File: config.mk
export PLATFORM = ihp-sg13g2
export DESIGN_NAME = mem_access_sequencer
export DESIGN_NICKNAME = d
export VERILOG_FILES = /design/src/rtl/mem_access_sequencer.sv
export SDC_FILE = /design/constraint.sdc
export NUM_CORES = 1
export LEC_CHECK = 0
export BUFFER_PORTS_ARGS = -buffer_cell sg13g2_buf_2
export CAP_MARGIN = 20
export CORE_MARGIN = 30
export CORE_UTILIZATION = 45
export DETAILED_ROUTE_END_ITERATION = 7
export HOLD_SLACK_MARGIN = 0.15
export PLACE_DENSITY = 0.85
export SLEW_MARGIN = 10
export SYNTH_ARGS = -nofsm -noshare
export SYNTH_HDL_FRONTEND = slang
export SYNTH_SLANG_ARGS = --single-unit
File: constraint.sdc
create_clock -name i_clock -period 2.4 [get_ports i_clock]
set_input_delay 0.36 -clock i_clock [delete_from_list [all_inputs] [get_ports i_clock]]
set_output_delay 0.36 -clock i_clock [all_outputs]
set_load 0.01 [all_outputs]
File: src/rtl/mem_access_sequencer.sv
// -----------------------------------------------------------------------------
// mem_access_sequencer
//
// Host-side initiator for the 8x8 bit memory IC. A host hands over single or
// burst read/write commands; the sequencer walks each word through
// SETUP -> ACCESS (ACCESS_CYCLES cycles) -> GAP. During that walk it drives
// select, operation, address and write data toward the memory. It captures
// read data and reports completion back to the host.
//
// Host handshake (valid/ready): a command is transferred on the rising edge
// where i_req && o_ready. o_ready is high only in IDLE. i_req seen in any
// other state is ignored and is not queued.
// Write data follows the same edge rule. i_wdata is taken at acceptance for
// the first word. After that it is taken on each edge where o_wnext is high.
//
// Ports
//   i_clock      system clock (rising edge)
//   i_reset_n    asynchronous active-low reset
//   i_req        host command valid
//   i_we         1 = write, 0 = read
//   i_addr       start word address
//   i_len        burst length minus one (0 = single word)
//   i_wdata      write data (first word, then one word per o_wnext)
//   o_ready      sequencer idle, command can be accepted
//   o_wnext      pulse: next write word is sampled on this edge
//   o_rvalid     pulse: o_rdata holds a fresh read word
//   o_rdata      captured read word (held between reads)
//   o_done       pulse on the final GAP cycle of a command
//   o_operation  to memory: 1 = write, 0 = read
//   o_select     to memory: chip select
//   o_addr       to memory: word address
//   o_wdata      to memory: write data
//   i_rdata      from memory: read data
//   dbg_state    current FSM state (0 IDLE, 1 SETUP, 2 ACCESS, 3 GAP)
// -----------------------------------------------------------------------------
module mem_access_sequencer #(
   parameter int ADDR_W        = 3,
   parameter int DATA_W        = 8,
   parameter int ACCESS_CYCLES = 2
) (
   input  logic              i_clock,
   input  logic              i_reset_n,
   input  logic              i_req,
   input  logic              i_we,
   input  logic [ADDR_W-1:0] i_addr,
   input  logic [ADDR_W-1:0] i_len,
   input  logic [DATA_W-1:0] i_wdata,
   output logic              o_ready,
   output logic              o_wnext,
   output logic              o_rvalid,
   output logic [DATA_W-1:0] o_rdata,
   output logic              o_done,
   output logic              o_operation,
   output logic              o_select,
   output logic [ADDR_W-1:0] o_addr,
   output logic [DATA_W-1:0] o_wdata,
   input  logic [DATA_W-1:0] i_rdata,
   output logic [1:0]        dbg_state
);

   typedef enum logic [1:0] {
      ST_IDLE   = 2'd0,
      ST_SETUP  = 2'd1,
      ST_ACCESS = 2'd2,
      ST_GAP    = 2'd3
   } state_t;

   // ACCESS_CYCLES is limited to 1..15, so a 4-bit counter is always enough.
   localparam logic [3:0] ACC_LAST = 4'(ACCESS_CYCLES - 1);

   state_t            state_q, state_d;
   logic              we_q;
   logic [ADDR_W-1:0] addr_q;
   logic [ADDR_W-1:0] len_q;
   logic [ADDR_W-1:0] word_cnt_q;
   logic [DATA_W-1:0] wdata_q;
   logic [DATA_W-1:0] rdata_q;
   logic [3:0]        acc_cnt_q;
   logic              acc_last;
   logic              last_word;

   assign acc_last  = (acc_cnt_q == ACC_LAST);
   assign last_word = (word_cnt_q == len_q);

   // State register. Reset is asynchronous. Select and operation are decoded
   // from this register, so both drop the moment reset asserts.
   always_ff @(posedge i_clock or negedge i_reset_n) begin
      if (!i_reset_n) begin
         state_q <= ST_IDLE;
      end else begin
         state_q <= state_d;
      end
   end

   // Next-state and control outputs.
   always_comb begin
      state_d     = state_q;
      o_ready     = 1'b0;
      o_select    = 1'b0;
      o_operation = 1'b0;
      o_wnext     = 1'b0;
      o_rvalid    = 1'b0;
      o_done      = 1'b0;
      case (state_q)
         ST_IDLE: begin
            o_ready = 1'b1;
            if (i_req) begin
               state_d = ST_SETUP;
            end
         end
         ST_SETUP: begin
            o_select    = 1'b1;
            o_operation = we_q;
            state_d     = ST_ACCESS;
         end
         ST_ACCESS: begin
            o_select    = 1'b1;
            o_operation = we_q;
            if (acc_last) begin
               state_d = ST_GAP;
            end
         end
         ST_GAP: begin
            o_rvalid = ~we_q;
            o_wnext  = we_q & ~last_word;
            o_done   = last_word;
            state_d  = last_word ? ST_IDLE : ST_SETUP;
         end
         default: begin
            state_d = ST_IDLE;
         end
      endcase
   end

   // Command and datapath registers.
   always_ff @(posedge i_clock or negedge i_reset_n) begin
      if (!i_reset_n) begin
         we_q       <= 1'b0;
         addr_q     <= '0;
         len_q      <= '0;
         word_cnt_q <= '0;
         wdata_q    <= '0;
         rdata_q    <= '0;
         acc_cnt_q  <= '0;
      end else begin
         case (state_q)
            ST_IDLE: begin
               if (i_req) begin
                  we_q       <= i_we;
                  addr_q     <= i_addr;
                  len_q      <= i_len;
                  wdata_q    <= i_wdata;
                  word_cnt_q <= '0;
                  acc_cnt_q  <= '0;
               end
            end
            ST_ACCESS: begin
               if (acc_last) begin
                  acc_cnt_q <= '0;
                  // Memory data is valid by the end of the access window.
                  if (!we_q) begin
                     rdata_q <= i_rdata;
                  end
               end else begin
                  acc_cnt_q <= acc_cnt_q + 1'b1;
               end
            end
            ST_GAP: begin
               if (!last_word) begin
                  // The address wraps naturally at 2^ADDR_W.
                  addr_q     <= addr_q + 1'b1;
                  word_cnt_q <= word_cnt_q + 1'b1;
                  if (we_q) begin
                     wdata_q <= i_wdata;
                  end
               end
            end
            default: begin
            end
         endcase
      end
   end

   assign o_addr    = addr_q;
   assign o_wdata   = wdata_q;
   assign o_rdata   = rdata_q;
   assign dbg_state = state_q;

endmodule
==> results of run 1 <==
Yosys cell counts (3+ instances only):
cell type / number / share of area [%]
a21o_1: 4 / 1.9
a21oi_1: 5 / 1.7
a221oi_1: 3 / 1.6
a22oi_1: 3 / 1.2
and2_1: 3 / 1.0
buf_2: 3 / 1.0
dfrbpq_1: 32 / 57
inv_1: 9 / 1.8
mux2_1: 22 / 15
nand2_1: 7 / 1.9
nand3_1: 6 / 2.0
nor2_1: 8 / 2.1
o21ai_1: 8 / 2.7
xnor2_1: 3 / 1.6
how the worst max path moves through the flow:
stage / to / slack [ns] / cells past startpoint
after floorplan: o_rdata[0]$_DFFE_PN0P_ / 1.27 / 4
after global routing: o_wdata[5]$_DFFE_PN0P_ / 0.85 / 4
after global placement: o_wdata[3]$_DFFE_PN0P_ / 1.06 / 4
after detailed placement: o_wdata[5]$_DFFE_PN0P_ / 0.96 / 4
after CTS: o_wnext / 0.94 / 5
final: o_wnext / 0.96 / 5
stage by stage:
stage	hold WS (ns)	area, um^2	setup WS, ns
5_1_grt	0.3122	3337	0.8482
6_report	0.3195	3337	0.9568
3_3_place_gp	0.3085	3206	1.062
3_5_place_dp	0.3106	3206	0.9628
4_1_cts	0.3206	3337	0.9446
2_1_floorplan	0.2978	2732	1.268
registers in the layout, indices dropped and copies added, names as in the netlist:
name	count
len_q	3
dbg_state	2
o_addr	3
o_wdata	8
acc_cnt_q	4
word_cnt_q	3
we_q	1
o_rdata	8
power breakdown:
| part | internal, mW | switching [mW] |
|---|---|---|
| clock network | 0.137 | 0.121 |
| registers | 1.09 | 0.123 |
| logic | 0.411 | 0.379 |
cells by family after synthesis:
logic type | synth area share, %
AO/OA/AOI/OAI | 8.960
flip-flops | 57.37
AND/OR/NAND/NOR | 11.82
buffers and inverters | 3.851
XOR/XNOR | 2.656
multiplexers | 15.34
metal layers:
metal	GRT usage, %	vias to the layer above	wire length [um]
Metal5	0	-	0
Metal4	0	0	46
Metal3	7.710	18	2932
Metal1	-	613	-
Metal2	9.585	515	2848
layout make-up:
cell class / count / area, um^2 / area share (%)
clock buffers: 9 / 130.6 / 3.915
inverters: 9 / 48.99 / 1.468
multi-input cells: 86 / 1060 / 31.76
flip-flops and latches: 32 / 1568 / 46.98
repair buffers: 60 / 529.8 / 15.88
==> flow_metrics.py, run 1 <==
metrics = {
    "min_path": {
        "min_delay_path_depth": 1,
        "min_from": "o_rdata[3]$_DFFE_PN0P_",
        "hold-path-endpoint": "o_rdata[3]$_DFFE_PN0P_",
        "hold_path_class": "reg2reg",
    },
    "yosys": {
        "synth-main-ff-cell": "dfrbpq_1",
        "synthesis.area_mm2": 0.002732,
        "synth_nets": 159,
        "ys_seq_elements": 32,
        "ys_types": 27,
        "syn_inst": 133,
        "avgSynthCellArea_um2": 20.55,
        "ys_warn_count": 1,
        "ys_seq_area_share_pct": 57.37,
    },
    "detailed_routing": {
        "first_pass_iters": 4,
        "drcViolationCount": 0,
        "drtIter0Drc": 32,
        "wirelength_um": 5827,
        "ant_nets": 0,
        "vias": 1146,
        "vias_per_cell": 5.847,
        "detail_route.wl_per_cell_um": 29.73,
    },
    "floorplanning": {
        "rows": 20,
        "core_mm2": 0.005842,
        "ios": 53,
        "die-area_mm2": 0.01902,
        "fp.dieH_um": 137.9,
        "die_w_um": 137.9,
        "initial_core_util_pct": 46.77,
        "n_tap_cell": 0,
    },
    "clock_network": {
        "cts_root_buf": "buf_4",
        "cts_tree": "done",
        "cts_buffers": 9,
        "clock_latency_ns": 0.22,
        "cts_resized": 0,
        "cts_hold_buf": 0,
        "cts.sinks": 32,
        "post-cts-setup-buffers": 0,
        "htree_num_levels": 3,
        "clockBufferDepth": 2,
        "clkTransAtPathRegs_ns": 0.04,
    },
    "timing": {
        "worst_clock_skew_ns": 0.005650,
        "setup_viol": 0,
        "slew_headroom_pct": 78.52,
        "drv_fanout": 0,
        "min_period_over_period_pct": 60.13,
        "finalCriticalPeriod_ns": 1.443,
        "worst_slew_pin_slew_ns": 0.5386,
        "clock.fmax_ghz": 0.6929,
        "slew_viol_final": 0,
        "timing_hold_violations_final": 0,
        "fin_tns_setup_ns": 0,
        "rsz0062_at_grt": "false",
    },
    "worst_setup_path": {
        "path_buf_inv": 2,
        "worstSetupPathType": "reg2out",
        "timing.rr.end": "o_wdata[5]$_DFFE_PN0P_",
        "slowest_stage": "dfrbpq_1",
        "critPathLaunch": "word_cnt_q[0]$_DFFE_PN0P_",
        "max_stage_delay_ns": 0.24,
        "cp-start-kind": "register",
        "worstPathArrival_ns": 1.08,
        "worstRegToRegCells": 4,
        "critPathMaxFanout": 8,
        "crit_chain": "xnor2_1 -> and3_1 -> buf_1 -> nor2_1 -> buf_2",
        "required_ns": 2.04,
        "reg2reg_from": "dbg_state[1]$_DFFE_PN0P_",
        "cp-end-kind": "output port",
        "r2r_slack_ns": 0.98,
        "crit_family": "buffers and inverters",
    },
    "cells_and_area": {
        "n_antenna_cell": 0,
        "area_growth_pct": 22.11,
        "final_cells": 196,
        "layout.nets": 224,
        "layout_commonest_cell": "buf_2",
        "drive_gt1_share_pct": 32.65,
        "fillers": 314,
        "final_util_pct": 57.11,
        "mostFrequentLayoutCells": "buf_2 (52), dfrbpq_1 (32), mux2_1 (22), inv_1 (9), buf_4 (9)",
    },
    "placement": {
        "io_buffers": 52,
        "placedCellCount": 187,
        "routabilityCongestion": 0.5794,
        "dpl.hpwl_um": 4775,
    },
    "global_route": {
        "grt.overflow.total": 0,
        "grt_max_degree": 9,
        "grt_pass1_wl_um": 8726,
        "grt_pass1_vias": 1223,
        "grt_usage_pct": 4.279,
        "grt_antenna_before_repair": 0,
    },
    "outcome": {
        "status": "finished clean",
    },
    "run": {
        "cap_violations": 0,
    },
    "power_and_ir_drop": {
        "power_mw": 2.259,
        "p_leak_nw": 176.3,
        "power_density_mw_per_mm2": 676.9,
        "vdd_drop_max_mv": 4.452,
    },
}
Power figures use the tool's default switching activity.
==> run 2, diff against run 1 <==
--- a/config.mk
+++ b/config.mk
@@ -11,7 +11,7 @@
 export CORE_UTILIZATION = 45
 export DETAILED_ROUTE_END_ITERATION = 7
 export HOLD_SLACK_MARGIN = 0.15
-export PLACE_DENSITY = 0.85
+export PLACE_DENSITY = 0.87
 export SLEW_MARGIN = 10
 export SYNTH_ARGS = -nofsm -noshare
 export SYNTH_HDL_FRONTEND = slang
==> constraint.sdc (replaced) <==
create_clock -name i_clock -period 1.2 [get_ports i_clock]
set_input_delay 0.18 -clock i_clock [delete_from_list [all_inputs] [get_ports i_clock]]
set_output_delay 0.18 -clock i_clock [all_outputs]
set_load 0.01 [all_outputs]
==> run 2 against run 1 <==
Compared with the run above: via count is 6.6% higher; sequential power is 100% higher; cell area grew 11%; combinational power grew 120%; first-iteration DRC count up 34%; clock skew shrank 0.0012 ns; clock power up 97%; sequential share of layout area decreased by 4.4 points; count of clock-buffer cells in the layout did not move; global-route usage increased by 0.087 points; critical path depth is the same; largest power group unchanged.
==> flow_metrics.py, run 2 (synthesized netlist as in run 1, its figures left out) <==
metrics = {
    "outcome": {
        "status": "finished clean",
    },
    "floorplanning": {
        "core_mm2": 0.005842,
        "die_w_um": 137.9,
        "fp.dieH_um": 137.9,
        "n_tap_cell": 0,
        "ios": 53,
        "initial_core_util_pct": 46.77,
        "die-area_mm2": 0.01902,
        "rows": 20,
    },
    "power_and_ir_drop": {
        "p_leak_nw": 167.2,
        "vdd_drop_max_mv": 17.60,
        "power_mw": 4.652,
        "power_density_mw_per_mm2": 1259,
    },
    "clock_network": {
        "clkTransAtPathRegs_ns": 0.04,
        "htree_num_levels": 3,
        "clock_latency_ns": 0.22,
        "cts.sinks": 32,
        "cts_root_buf": "buf_4",
        "clockBufferDepth": 2,
        "cts_tree": "done",
        "cts_buffers": 9,
    },
    "cells_and_area": {
        "area_growth_pct": 35.19,
        "layout_commonest_cell": "buf_2",
        "fillers": 265,
        "final_cells": 220,
        "drive_gt1_share_pct": 32.27,
        "n_antenna_cell": 0,
        "mostFrequentLayoutCells": "buf_2 (55), dfrbpq_1 (30), mux2_1 (22), dlygate4sd3_1 (17), buf_1 (11)",
        "layout.nets": 248,
        "fin_area_mm2": 0.003694,
    },
    "detailed_routing": {
        "vias": 1222,
        "drtIter0Drc": 43,
        "first_pass_iters": 4,
        "wirelength_um": 6390,
        "drcViolationCount": 0,
        "ant_nets": 0,
        "detail_route.wl_per_cell_um": 29.05,
        "vias_per_cell": 5.555,
    },
    "min_path": {
        "hold_path_class": "in2reg",
        "min_from": "i_wdata[3]",
    },
    "worst_setup_path": {
        "path_buf_inv": 2,
        "worstSetupPathType": "reg2out",
        "reg2reg_from": "acc_cnt_q[0]$_DFFE_PN0P_",
        "crit_family": "simple AND/OR/NAND/NOR gates",
        "critPathMaxFanout": 8,
        "max_stage_delay_ns": 0.21,
        "crit_chain": "xnor2_1 -> and3_1 -> buf_8 -> nor2_1 -> buf_2",
        "required_ns": 1.02,
        "slowest_stage": "dfrbpq_2",
        "cp-end-kind": "output port",
        "critPathLaunch": "word_cnt_q[0]$_DFFE_PN0P_",
        "cp-start-kind": "register",
        "worstPathArrival_ns": 0.94,
    },
    "placement": {
        "placedCellCount": 193,
        "routabilityCongestion": 0.5824,
        "dpl.hpwl_um": 4724,
        "io_buffers": 52,
        "postPlaceCellArea_mm2": 0.003253,
    },
    "global_route": {
        "grt_max_degree": 9,
        "grt_pass1_wl_um": 8884,
        "grt_usage_pct": 4.367,
        "grt_pass1_vias": 1220,
        "grt_antenna_before_repair": 0,
        "grt.overflow.total": 0,
    },
    "timing": {
        "min_period_over_period_pct": 93.56,
        "setup_viol": 0,
        "slew_viol_final": 0,
        "rsz0062_at_grt": "false",
        "fin_tns_setup_ns": 0,
        "slew_headroom_pct": 90.80,
        "timing_hold_violations_final": 0,
        "clock.fmax_ghz": 0.8907,
        "worst_slew_pin_slew_ns": 0.2307,
        "finalCriticalPeriod_ns": 1.123,
        "worst_clock_skew_ns": 0.004459,
        "drv_fanout": 0,
    },
    "run": {
        "cap_violations": 0,
    },
}
run 2: cell count changes in the layout (fill, tap and decap cells not counted), sizes merged:
| cell | change |
|---|---|
| buf | +7 |
| dlygate4sd3 | +17 |
run 2: final timing paths:
check	endpoint	slack, ns	cells past startpoint
worst max-delay path	o_wnext	0.08	5
worst min-delay path	o_wdata[3]$_DFFE_PN0P_	0.16	2
worst max register to register	o_rdata[5]$_DFFE_PN0P_	0.09	5
worst min register to register	o_rdata[3]$_DFFE_PN0P_	0.32	1
max in group asynchronous	dbg_state[0]$_DFFE_PN0P_	0.70	2
min in group asynchronous	o_wdata[1]$_DFFE_PN0P_	0.19	1
run 2: timing repair:
action,4_1_cts,5_1_grt
hold buffers,12,5
endpoints found under the hold margin,12,5
setup endpoints to repair,1,4
gates resized for setup,2,5
setup buffers,0,1
pin swaps,0,3
run 2: report_power, final:
part	internal [mW]	total (mW)	switching (mW)
Sequential	2.18	2.44	0.258
Combinational	0.918	1.71	0.788
Clock	0.273	0.509	0.235
run 2: worst reg2reg max path: cells and delay by family, from the launching register on:
| kind | cells | stage delay [ns] |
|---|---|---|
| DFF | 1 | 0.23 |
| and+or+nand+nor | 3 | 0.38 |
| muxes | 1 | 0.20 |
| buffers and inverters | 1 | 0.18 |
run 2: stage by stage:
step	hold slack, ns	utilization [%]	worst slack, ns
6_report	0.1590	63.23	0.07730
5_1_grt	0.1497	63.23	0.009702
4_1_cts	0.1502	61.34	0.01814
3_5_place_dp	0.3087	55.68	0.09094
3_3_place_gp	0.3080	55.68	0.1501
2_1_floorplan	0.2770	-	0.06842
run 2: area by class of cell:
| type | count | area (um^2) | area share [%] |
|---|---|---|---|
| repair buffers | 84 | 880.0 | 23.82 |
| flip-flops and latches | 32 | 1571 | 42.53 |
| multi-input cells | 86 | 1063 | 28.78 |
| inverters | 9 | 48.99 | 1.326 |
| clock buffers | 9 | 130.6 | 3.536 |
run 2: metal layers:
layer / wire [um] / vias up / GRT usage, % / share of wire, %
Metal4: 93 / 0 / 0 / 1.5
Metal3: 2995 / 19 / 7.583 / 47
Metal2: 3301 / 540 / 10.15 / 52
Metal5: 0 / - / 0 / 0
Metal1: - / 663 / - / -
==> run 3, diff against run 2 <==
--- a/config.mk
+++ b/config.mk
@@ -5,6 +5,7 @@
 export SDC_FILE = /design/constraint.sdc
 export NUM_CORES = 1
 export LEC_CHECK = 0
+export ABC_AREA = 1
 export BUFFER_PORTS_ARGS = -buffer_cell sg13g2_buf_2
 export CAP_MARGIN = 20
 export CORE_MARGIN = 30
==> run 3 against run 2 <==
Compared with the run above: die area rose by 1.6%; critical path depth rose by 1; worst hold slack improved by 0.019 ns; combinational power barely moved; flip-flop and latch count did not move; critical path type unchanged.
==> flow_metrics.py, run 3 <==
metrics = {
    "outcome": {
        "status": "finished clean",
    },
    "yosys": {
        "synth_area_leaders": "dfrbpq_1 (56%), nand2_2 (8.5%), nand2_1 (5.2%), o21ai_1 (5.2%), nand4_1 (3.9%)",
        "ys_seq_elements": 32,
        "synth-main-ff-cell": "dfrbpq_1",
        "synth_most_common_cell": "dfrbpq_1",
        "avgSynthCellArea_um2": 17.04,
        "ys_types": 22,
        "synthesis.area_mm2": 0.002812,
        "ys_warn_count": 1,
        "synth_commonest_cells": "dfrbpq_1 (32), nand2_2 (22), nand2_1 (20)",
        "synth_largest_area_cell": "dfrbpq_1",
        "synth_nets": 191,
        "ys_seq_area_share_pct": 55.74,
        "syn_inst": 165,
        "synth_top_area_share_pct": 55.74,
    },
    "timing": {
        "drv_fanout": 0,
        "timing.hold.ws_ns": 0.1784,
        "worst_slew_pin_slew_ns": 0.2242,
        "slew_viol_final": 0,
        "setup_viol": 0,
        "clock.fmax_ghz": 0.8863,
        "fin_tns_setup_ns": 0,
        "worst_clock_skew_ns": 0.003734,
        "timing_hold_violations_final": 0,
        "finalCriticalPeriod_ns": 1.128,
        "min_period_over_period_pct": 94.02,
        "slew_headroom_pct": 91.06,
    },
    "floorplanning": {
        "rows": 20,
        "die_w_um": 139.1,
        "core_mm2": 0.005951,
        "initial_core_util_pct": 47.26,
        "die-area_mm2": 0.01934,
        "ios": 53,
        "n_tap_cell": 0,
        "fp.dieH_um": 139.1,
    },
    "cells_and_area": {
        "mostFrequentLayoutCells": "buf_2 (55), dfrbpq_1 (28), nand2_2 (23), nand2_1 (19), dlygate4sd3_1 (19)",
        "layout_commonest_cell": "buf_2",
        "layout.nets": 284,
        "fillers": 296,
        "drive_gt1_share_pct": 38.67,
        "area_growth_pct": 35.81,
        "n_antenna_cell": 0,
        "final_cells": 256,
    },
    "detailed_routing": {
        "first_pass_iters": 4,
        "wl_metal3_um": 2549,
        "ant_nets": 0,
        "drcViolationCount": 0,
        "drtIter0Drc": 51,
        "vias_per_cell": 5.344,
        "metal2_length_um": 3708,
        "wirelength_um": 6484,
        "detail_route.wl_per_cell_um": 25.33,
        "vias": 1368,
        "wl_metal4_um": 226,
    },
    "global_route": {
        "grt_usage_pct": 4.741,
        "grt_pass1_wl_um": 9835,
        "grt.overflow.total": 0,
        "grt_pass1_vias": 1456,
        "grt_antenna_before_repair": 0,
        "grt_max_degree": 9,
    },
    "worst_setup_path": {
        "required_ns": 1.02,
        "cp-start-kind": "register",
        "cp-end-kind": "output port",
        "critPathMaxFanout": 5,
        "crit_family": "buffers and inverters",
        "worstPathArrival_ns": 0.95,
        "max_stage_delay_ns": 0.21,
        "crit_chain": "xor2_1 -> nor2_2 -> nand3_1 -> buf_2 -> inv_2 -> buf_8",
        "slowest_stage": "dfrbpq_2",
        "worstSetupPathType": "reg2out",
        "path_buf_inv": 3,
    },
    "power_and_ir_drop": {
        "power_mw": 4.653,
        "power_density_mw_per_mm2": 1218,
        "p_leak_nw": 162.7,
        "vdd_drop_max_mv": 15.71,
    },
    "clock_network": {
        "cts_buffers": 9,
        "clock_latency_ns": 0.22,
        "cts_root_buf": "buf_4",
        "htree_num_levels": 3,
        "clkTransAtPathRegs_ns": 0.04,
        "cts.sinks": 32,
        "clockBufferDepth": 2,
        "cts_tree": "done",
    },
    "placement": {
        "placedCellCount": 227,
        "dpl.hpwl_um": 4897,
        "io_buffers": 52,
        "routabilityCongestion": 0.5184,
    },
    "run": {
        "cap_violations": 0,
    },
    "min_path": {
        "hold_path_class": "in2reg",
    },
}
run 3: cell types whose count changed after synthesis, sizes merged, moves of 3 or more:
cell	change
a21o	-4
a21oi	+3
a221oi	-3
a22oi	-3
and2	-3
inv	+11
mux2	-20
nand2	+35
nand4	+10
o21ai	+8
run 3: path summary, 6_finish.rpt:
check                                     startpoint                       end  slack, ns  cells past startpoint
max in group asynchronous                  i_reset_n  acc_cnt_q[2]$_DFFE_PN0P_       0.67                      3
min in group asynchronous                  i_reset_n    o_wdata[2]$_DFFE_PN0P_       0.19                      1
hold reg to reg               o_wdata[4]$_DFFE_PN0P_    o_wdata[4]$_DFFE_PN0P_       0.29                      2
setup / recovery           word_cnt_q[0]$_DFFE_PN0P_                    o_done       0.07                      6
setup reg to reg            dbg_state[0]$_DFFE_PN0P_    o_wdata[0]$_DFFE_PN0P_       0.11                      7
hold / removal                            i_wdata[5]    o_wdata[5]$_DFFE_PN0P_       0.18                      3
run 3: where the power goes:
group	switching, mW	total (mW)	internal [mW]
clock	0.232	0.506	0.273
combinational	0.945	1.71	0.760
sequential	0.260	2.44	2.18
total	1.44	4.65	3.22
run 3: stage by stage:
step                worst slack [ns]  utilization [%]  instance area [um^2]
floorplan                     0.1387                -                  2812
global placement              0.1520            56.10                  3339
detailed placement            0.1223            56.10                  3339
CTS                          0.01335            63.75                  3794
global route               -0.001116            64.18                  3819
finish                       0.07175            64.18                  3819
run 3: kinds of logic after synthesis:
group	Yosys count	share of synthesized area, %
DFF	32	55.74
buffers and inverters	24	6.194
xor gates and xnor gates	7	3.613
muxes	3	1.935
AOI/OAI and AO/OA	24	7.742
and+or+nand+nor	75	24.77
run 3: final cells by class:
cell class	instances	area, um^2	share of cell area, %
Sequential cell	32	1575	41.24
Multi-Input combinational cell	109	1078	28.22
Timing Repair Buffer	86	912.6	23.90
Clock buffer	9	130.6	3.420
Inverter	20	123.4	3.230
run 3: metal layers:
metal	GRT usage [%]	vias to the layer above	share of wire [%]
Metal2	12.18	588	57
Metal3	7.160	30	39
Metal4	0.2092	0	3.5
Metal5	0	-	0
Metal1	-	750	-
run 3: worst min-delay path: stages:
cell and delay, ns:
buf_2 0.06, nand4_1 0.06, nand2_2 0.05
run 3: timing repair:
action                     CTS  global route
resized for setup            3             6
hold buffers                19             0
setup buffers                1             0
setup endpoints to repair    1             2
pin swaps                    1             4
hold endpoints to repair    19             0
